`config.mk`:
```
export PLATFORM = ihp-sg13g2
export DESIGN_NAME = io_latch_arbiter
export DESIGN_NICKNAME = d
export VERILOG_FILES = /design/src/rtl/io_latch_arbiter.sv
export SDC_FILE = /design/constraint.sdc
export NUM_CORES = 1
export LEC_CHECK = 0
export BUFFER_PORTS_ARGS = -buffer_cell sg13g2_buf_4
export CAP_MARGIN = 25
export CORE_MARGIN = 20
export CORE_UTILIZATION = 46
export DETAILED_ROUTE_END_ITERATION = 16
export GPL_ROUTABILITY_DRIVEN = 0
export PLACE_DENSITY = 0.72
export SLEW_MARGIN = 0
export SYNTH_ARGS = -nofsm -noshare
export SYNTH_HDL_FRONTEND = slang
export SYNTH_SLANG_ARGS = --single-unit
```
`constraint.sdc`:
```
create_clock -name clk -period 0.9 [get_ports clk]
set_input_delay 0.045 -clock clk [delete_from_list [all_inputs] [get_ports clk]]
set_output_delay 0.045 -clock clk [all_outputs]
set_load 0.02 [all_outputs]
```
`src/rtl/io_latch_arbiter.sv`:
```
// io_latch_arbiter: presets the output latch bank, then arbitrates two
// requesters round-robin onto the shared latch write path with setup/strobe/ack.
// Ports: clk, Rn (async active-low reset)
//        req0/addr0/data0, req1/addr1/data1 : requester inputs
//        gnt0/gnt1, done0/done1, err       : handshake outputs
//        lat_d, lat_ce (one-hot), lat_Sn    : latch bank drive
//        busy                               : high outside IDLE
module io_latch_arbiter #(
  parameter  int NLATCH     = 8,
  parameter  int DW         = 8,
  parameter  int HOLD       = 2,
  parameter  int PRESET_CYC = 4,
  localparam int AW         = (NLATCH > 1) ? $clog2(NLATCH) : 1
) (
  input  logic              clk,
  input  logic              Rn,
  input  logic              req0,
  input  logic [AW-1:0]     addr0,
  input  logic [DW-1:0]     data0,
  input  logic              req1,
  input  logic [AW-1:0]     addr1,
  input  logic [DW-1:0]     data1,
  output logic              gnt0,
  output logic              gnt1,
  output logic              done0,
  output logic              done1,
  output logic              err,
  output logic [DW-1:0]     lat_d,
  output logic [NLATCH-1:0] lat_ce,
  output logic              lat_Sn,
  output logic              busy
);

  typedef enum logic [2:0] {
    S_INIT,
    S_IDLE,
    S_SETUP,
    S_STROBE,
    S_ACK
  } state_t;

  localparam logic [3:0] PC_MAX = 4'(PRESET_CYC - 1);
  localparam logic [3:0] HD_MAX = 4'(HOLD - 1);
  localparam logic [AW:0] N_LIM = (AW + 1)'(NLATCH);

  state_t              r_state, w_state;
  logic [3:0]          r_pcnt, w_pcnt;
  logic [3:0]          r_hcnt, w_hcnt;
  logic                r_last, w_last;
  logic                r_own, w_own;
  logic [AW-1:0]       r_addr, w_addr;
  logic [DW-1:0]       r_data, w_data;
  logic                r_flag, w_flag;
  logic [NLATCH-1:0]   r_ce, w_ce;
  logic                r_gnt0, w_gnt0;
  logic                r_gnt1, w_gnt1;
  logic                r_done0, w_done0;
  logic                r_done1, w_done1;
  logic                r_err, w_err;
  logic                r_sn, w_sn;
  logic                r_busy, w_busy;
  logic [NLATCH-1:0]   w_onehot;
  logic                w_oor;
  logic                w_win1;

  // Out-of-range addresses simply match no bit of the decode.
  always_comb begin
    for (int i = 0; i < NLATCH; i++) begin
      w_onehot[i] = (r_addr == AW'(i));
    end
  end

  assign w_oor  = ({1'b0, r_addr} >= N_LIM);
  // r_last = 1 means req1 won last; a tie goes to the other one.
  assign w_win1 = req1 & (~req0 | ~r_last);

  always_comb begin
    w_state = r_state;
    w_pcnt  = r_pcnt;
    w_hcnt  = r_hcnt;
    w_last  = r_last;
    w_own   = r_own;
    w_addr  = r_addr;
    w_data  = r_data;
    w_flag  = r_flag;
    w_ce    = '0;
    w_gnt0  = r_gnt0;
    w_gnt1  = r_gnt1;
    w_done0 = 1'b0;
    w_done1 = 1'b0;
    w_err   = 1'b0;
    w_sn    = r_sn;
    unique case (r_state)
      S_INIT: begin
        if (r_pcnt == PC_MAX) begin
          w_sn    = 1'b1;
          w_state = S_IDLE;
        end else begin
          w_pcnt = r_pcnt + 4'd1;
        end
      end
      S_IDLE: begin
        if (req0 | req1) begin
          w_own   = w_win1;
          w_last  = w_win1;
          w_addr  = w_win1 ? addr1 : addr0;
          w_data  = w_win1 ? data1 : data0;
          w_gnt0  = ~w_win1;
          w_gnt1  = w_win1;
          w_hcnt  = '0;
          w_flag  = 1'b0;
          w_state = S_SETUP;
        end
      end
      S_SETUP: begin
        if (r_hcnt == HD_MAX) begin
          w_ce    = w_onehot;
          w_flag  = w_oor;
          w_state = S_STROBE;
        end else begin
          w_hcnt = r_hcnt + 4'd1;
        end
      end
      S_STROBE: begin
        w_gnt0  = 1'b0;
        w_gnt1  = 1'b0;
        w_done0 = ~r_own;
        w_done1 = r_own;
        w_err   = r_flag;
        w_state = S_ACK;
      end
      S_ACK: begin
        w_state = S_IDLE;
      end
      default: begin
        w_state = S_INIT;
      end
    endcase
    w_busy = (w_state != S_IDLE);
  end

  always_ff @(posedge clk or negedge Rn) begin
    if (!Rn) begin
      r_state <= S_INIT;
      r_pcnt  <= '0;
      r_hcnt  <= '0;
      r_last  <= 1'b1;
      r_own   <= 1'b0;
      r_addr  <= '0;
      r_data  <= '1;
      r_flag  <= 1'b0;
      r_ce    <= '0;
      r_gnt0  <= 1'b0;
      r_gnt1  <= 1'b0;
      r_done0 <= 1'b0;
      r_done1 <= 1'b0;
      r_err   <= 1'b0;
      r_sn    <= 1'b0;
      r_busy  <= 1'b1;
    end else begin
      r_state <= w_state;
      r_pcnt  <= w_pcnt;
      r_hcnt  <= w_hcnt;
      r_last  <= w_last;
      r_own   <= w_own;
      r_addr  <= w_addr;
      r_data  <= w_data;
      r_flag  <= w_flag;
      r_ce    <= w_ce;
      r_gnt0  <= w_gnt0;
      r_gnt1  <= w_gnt1;
      r_done0 <= w_done0;
      r_done1 <= w_done1;
      r_err   <= w_err;
      r_sn    <= w_sn;
      r_busy  <= w_busy;
    end
  end

  assign gnt0   = r_gnt0;
  assign gnt1   = r_gnt1;
  assign done0  = r_done0;
  assign done1  = r_done1;
  assign err    = r_err;
  assign lat_d  = r_data;
  assign lat_ce = r_ce;
  assign lat_Sn = r_sn;
  assign busy   = r_busy;

endmodule

```
==> results of run 1 <==
==> path summary, 6_finish.rpt <==
path / start / endpoint / cells after the start
max in group asynchronous: Rn / lat_d[1] / 3
setup reg to reg: r_state[2] / lat_d[1] / 6
hold / removal: Rn / r_addr[1] / 1
setup / recovery: r_state[2] / lat_d[1] / 6
hold reg to reg: r_own / done0 / 1
min in group clk: addr0[0] / r_addr[0] / 3
==> where the power goes <==
group / total, W / switching [W] / internal, W
clock network: 0.000750 / 0.000377 / 0.000373
registers: 0.00329 / 0.000258 / 0.00303
logic: 0.00199 / 0.000947 / 0.00105
total: 0.00603 / 0.00158 / 0.00445
==> synth_stat cells <==
| library cell | number | share of area, % |
|---|---|---|
| a22oi_1 | 13 | 4.6 |
| nand3b_1 | 1 | 0.42 |
| nor2_1 | 9 | 2.1 |
| buf_8 | 1 | 0.77 |
| a21oi_1 | 3 | 0.89 |
| inv_2 | 1 | 0.24 |
| nand3_1 | 2 | 0.59 |
| a21o_1 | 4 | 1.7 |
| buf_4 | 4 | 1.9 |
| mux2_1 | 2 | 1.2 |
| nor2_2 | 2 | 0.71 |
| tielo | 1 | 0.24 |
| buf_1 | 1 | 0.24 |
| inv_1 | 21 | 3.7 |
| and2_1 | 5 | 1.5 |
| o21ai_1 | 18 | 5.3 |
| nor3_1 | 4 | 1.2 |
| nand2b_1 | 6 | 1.8 |
| nor4_2 | 1 | 0.71 |
| buf_2 | 1 | 0.30 |
| xnor2_1 | 2 | 0.95 |
| and4_1 | 1 | 0.47 |
| or2_1 | 2 | 0.59 |
| nor3_2 | 2 | 1.1 |
| nor2b_1 | 5 | 1.5 |
| dfrbpq_1 | 38 | 61 |
| nand4_1 | 3 | 1.1 |
| and2_2 | 1 | 0.36 |
| nand2_1 | 13 | 3.1 |
==> worst max-delay path, cell delays in order, from the launching register on <==
cell	delay, ns
dfrbpq_2	0.21
nor2_2	0.08
nand3_1	0.11
buf_2	0.13
buf_8	0.08
a22oi_1	0.09
o21ai_1	0.07
==> state kept, by name, indices dropped and copies added (netlist names) <==
| register | cells |
|---|---|
| lat_ce | 8 |
| lat_d | 8 |
| r_hcnt | 4 |
| r_pcnt | 4 |
| r_addr | 3 |
| r_state | 3 |
| busy | 1 |
| done0 | 1 |
| done1 | 1 |
| gnt0 | 1 |
| gnt1 | 1 |
| lat_Sn | 1 |
| r_last | 1 |
| r_own | 1 |
==> logic make-up after synthesis <==
family | after synthesis | synth area share (%)
and+or+nand+nor | 57 | 17.1
AOI/OAI and AO/OA | 38 | 12.5
DFF | 38 | 60.8
buffers and inverters | 29 | 7.17
xor gates and xnor gates | 2 | 0.949
muxes | 2 | 1.19
other | 1 | 0.237
==> per-stage QoR <==
step / utilization [%] / hold slack, ns / TNS [ns]
after detailed placement: 63.0 / 0.203 / -0.235
after global routing: 71.1 / 0.00623 / -0.110
after CTS: 68.8 / 0.00398 / 0
after floorplan: - / 0.127 / 0
final: 71.1 / 0.0169 / 0
after global placement: 63.0 / 0.200 / -0.000240
==> routing by layer <==
| layer | part of all wire [%] | routed length (µm) | track usage (%) | up-vias |
|---|---|---|---|---|
| Metal1 | - | - | - | 777 |
| Metal2 | 55 | 3400 | 14.6 | 654 |
| Metal3 | 43 | 2690 | 9.78 | 25 |
| Metal4 | 1.8 | 113 | 0 | 0 |
| Metal5 | 0 | 0 | 0 | - |
==> repair_timing <==
item | 4_1_cts | 5_1_grt
gates resized for setup | 5 | 16
endpoints found under the hold margin | 11 | 0
endpoints found under the setup margin | 14 | 25
setup buffers | 2 | 9
hold buffers | 11 | 0
pin swaps | 5 | 14
==> final cells by class <==
cell class	instances	area, µm²	share of cell area (%)
flip-flops and latches	38	1870	42.9
repair buffers	94	1220	28.1
multi-input cells	99	992	22.8
clock buffers	9	131	3.00
inverters	22	125	2.87
clock inverters	2	10.9	0.250
tie cells	1	7.26	0.166
==> results.ini, run 1 <==
[logic_synthesis]
synthesis.nets=193
syn_area_um2=3060
synthDistinctLibCells=29
syn_area_per_cell_um2=18.3
netlist_instances=167
ys_seq_elements=38
ys_seq_area_share_pct=60.8
yosysWarnings=1

[detailed_routing]
drc=0
ant_nets=0
via_count=1456
drt_wl_total_um=6200
dr.pass1.iters=4
avgViaCountPerCell=5.49
dr.first_iter.drc_count=78
wl_per_cell_um=23.4

[timing]
period_needed_ns=0.885
worst_pin_slew_ns=0.238
setup_violations=0
rsz0062_at_grt=yes
drv_slew=0
relSlewSlack_pct=90.5
drv_fanout=0
finClkSkew_ns=0.00654
timing.fmax_ghz=1.13
finalCritPeriodShare_pct=98.4
setup_ws_ns=0.0148
hold_viol=0

[layout]
instances_no_fill=265
finalNetCount=291
final_common_cell=buf_4
drive_gt1_share_pct=33.2
syn_to_final_growth_pct=42.5
final_cell_area_um2=4360
final_cell_mix=buf_4 (59), dfrbpq_1 (33), inv_1 (23)
n_fill_cell=268
diodes=0

[critical_path]
cp_data_arrival_time_ns=0.99
cp_max_fo=4
endpoint_kind=register
rrSetupSlack_ns=0.01
cp.required_ns=1.00
crit_type=reg2reg
startpoint_type=register

[die]
start_util_pct=49.9
die_y_um=122
ios=49
die_area_um2=14800
num_rows=20
dieWidth_um=122
core_um2=6130
taps=0

[placement]
placedCellCount=232
dp_slack_ns=-0.0462
dpl-instance-area_um2=3860
hpwl_um=4600
io_buffers=47

[hold_path]
hold_path.class=in2async

[grt]
grt_pass1_wl_um=9450
antenna_found_initial=0
grt_pass1_vias=1510
grtUsageTotal_pct=5.96
grt_overflow=0
grt_start_max_net_pins=9

[flow_run]
max_cap_violations=0

[pwr]
finalPower_w=0.00603
peakVddDrop_mv=10.9
p_leak_nw=150
power_density_nw_per_um2=1380

[clock_network]
clkTransAtPathRegs_ns=0.04
clk_latency_ns=0.22
cts_max_level=3
cts_root_buf=buf_4
clockBufferDepth=2
cts_tree=done
cts-buffers-inserted=9
cts_sinks=38

[run_status]
status=finished, final reports clean

No activity file was read; power rests on OpenSTA's default activity.
==> inputs of run 2 (changes only) <==
--- a/config.mk
+++ b/config.mk
@@ -11,7 +11,7 @@
 export CORE_UTILIZATION = 46
 export DETAILED_ROUTE_END_ITERATION = 16
 export GPL_ROUTABILITY_DRIVEN = 0
-export PLACE_DENSITY = 0.72
+export PLACE_DENSITY_LB_ADDON = 0.1
 export SLEW_MARGIN = 0
 export SYNTH_ARGS = -nofsm -noshare
 export SYNTH_HDL_FRONTEND = slang
==> run 2 against run 1 <==
  * Clock power fell by 3%
  * Critical path depth is 2 lower
  * Via count shrank 2.2%
  * Critical path type unchanged
  * Critical endpoint is now r_pcnt[3]
  * Largest power group unchanged
==> results.ini, run 2 (synthesis gave the netlist of run 1 again) <==
[flow_run]
max_cap_violations=0  ; unchanged

[detailed_routing]
drt_wl_total_um=5930  ; -4.4%
wl_per_cell_um=22.8  ; -2.6%
ant_nets=0  ; unchanged
dr.first_iter.drc_count=70  ; -10%
via_count=1424  ; -2.2%
avgViaCountPerCell=5.48  ; -0.32%
metal3_wirelength_um=2470  ; -8.1%
dr.pass1.iters=4  ; unchanged
wl_metal2_um=3360  ; -1.2%
metal4_length_um=94  ; -17%
drc=0  ; unchanged

[grt]
grt_start_max_net_pins=9  ; unchanged
grt_pass1_vias=1493  ; -1.1%
antenna_found_initial=0  ; unchanged
grt_overflow=0  ; unchanged
grt_pass1_wl_um=9440  ; about the same
grtUsageTotal_pct=5.90  ; -0.064 points

[layout]
syn_to_final_growth_pct=39.1
drive_gt1_share_pct=31.2  ; -2.1 points
final_core_util_pct=69.4  ; -1.7 points
final_cell_mix=buf_4 (60), dfrbpq_1 (35), inv_1 (23)
instances_no_fill=260  ; -1.9%
finalNetCount=286  ; -1.7%
final_common_cell=buf_4
diodes=0  ; unchanged

[pwr]
p_leak_nw=148  ; -0.77%
peakVddDrop_mv=15.3  ; +40%
power_density_nw_per_um2=1370  ; -0.84%

[die]
die_area_um2=14800  ; unchanged
die_y_um=122  ; unchanged
core_um2=6130  ; unchanged
start_util_pct=49.9  ; unchanged
num_rows=20  ; unchanged
ios=49  ; unchanged
dieWidth_um=122  ; unchanged
taps=0  ; unchanged

[critical_path]
endpoint_kind=register
cp.required_ns=1.01  ; about the same
rrSetupSlack_ns=0.03  ; about the same
crit_start=r_state[2]
rr_endpoint=r_pcnt[3]
rr_worst_depth=4  ; -2
startpoint_type=register
cp_data_arrival_time_ns=0.98  ; about the same
r2r-start=r_state[2]
cp_max_fo=5  ; +1
crit_type=reg2reg
worstSetupEndpoint=r_pcnt[3]

[timing]
rsz0062_at_grt=yes
worst_pin_slew_ns=0.161  ; -0.0762 ns
timing.fmax_ghz=1.15  ; +1.6%
period_needed_ns=0.872  ; -0.0136 ns
setup_ws_ns=0.0283  ; +0.0136 ns
finalCritPeriodShare_pct=96.9  ; -1.5 points
setup_violations=0  ; unchanged
hold_viol=0  ; unchanged
finClkSkew_ns=0.00667  ; +0.000123 ns
drv_fanout=0  ; unchanged
relSlewSlack_pct=93.6  ; +3.0 points
drv_slew=0  ; unchanged

[clock_network]
clk_latency_ns=0.22  ; about the same
cts-buffers-inserted=9  ; unchanged
clkTransAtPathRegs_ns=0.04  ; about the same
clockBufferDepth=2  ; unchanged
cts_sinks=38  ; unchanged
cts_max_level=3  ; unchanged
cts_tree=done
cts_root_buf=buf_4

[placement]
placedCellCount=230  ; -0.86%
dp_slack_ns=-0.0438  ; +0.00243 ns
hpwl_um=4630  ; +0.53%
io_buffers=47  ; unchanged

[hold_path]
hold_path.class=in2reg

[run_status]
status=finished, final reports clean

-- run 2: cell count changes in the layout (fill, tap and decap cells not counted), moves of 2 or more --
cell,previous run,this run
nor2_2,4,2
dfrbpq_1,33,35
nor2_1,7,9
buf_8,4,1
buf_1,21,18
dfrbpq_2,5,3
-- run 2: how the worst min path moves through the flow --
stage                         from         to  slack (ns)  cells past startpoint
after CTS                 addr1[1]  r_addr[1]       0.009                      3
after global routing      addr1[1]  r_addr[1]       0.003                      3
final                     addr1[1]  r_addr[1]        0.02                      3
after floorplan           data1[2]   lat_d[2]        0.13                      1
after global placement    data1[1]   lat_d[1]        0.20                      2
after detailed placement  data1[3]   lat_d[3]        0.21                      2
-- run 2: per-layer routing --
layer	vias to the layer above	GRT usage [%]	part of all wire, %
Metal1	769	-	-
Metal2	623	15.3	57
Metal3	30	9.04	42
Metal4	2	0	1.6
Metal5	-	0	0.10
-- run 2: final cells by class --
cell class                      instances  area (µm²)
Fill cell                             290        1880
Sequential cell                        38        1870
Timing Repair Buffer                   89        1140
Multi-Input combinational cell         99         980
Clock buffer                            9         131
Inverter                               22         122
Clock inverter                          2        10.9
Tie cell                                1        7.26
-- run 2: report_power, final --
part	total (W)	internal, W	switching, W
Clock	0.000731	0.000372	0.000359
Combinational	0.00184	0.000933	0.000907
Sequential	0.00327	0.00303	0.000242
Total	0.00584	0.00433	0.00151
-- run 2: metrics by stage --
stage | hold slack (ns) | TNS (ns) | area [µm²] | power (W)
6_report | 0.0216 | 0 | 4260 | 0.00584
5_1_grt | 0.00326 | -0.144 | 4260 | 0.00616
4_1_cts | 0.00888 | 0 | 4180 | 0.00576
3_5_place_dp | 0.208 | -0.269 | 3840 | 0.00498
3_3_place_gp | 0.201 | 0 | 3840 | 0.00491
2_1_floorplan | 0.127 | 0 | 3060 | 0.00431
-- run 2: worst max-delay path: stages (launching register included) --
cell,delay [ns]
dfrbpq_2,0.20
buf_1,0.11
nor3_2,0.18
nand4_1,0.15
xnor2_1,0.12
-- run 2: repair_timing --
item                       4_1_cts  5_1_grt
setup endpoints to repair       16       29
setup buffers                    3        6
hold endpoints to repair        10        0
hold buffers                    10        0
pin swaps                        2       12
gates resized for setup          0       11
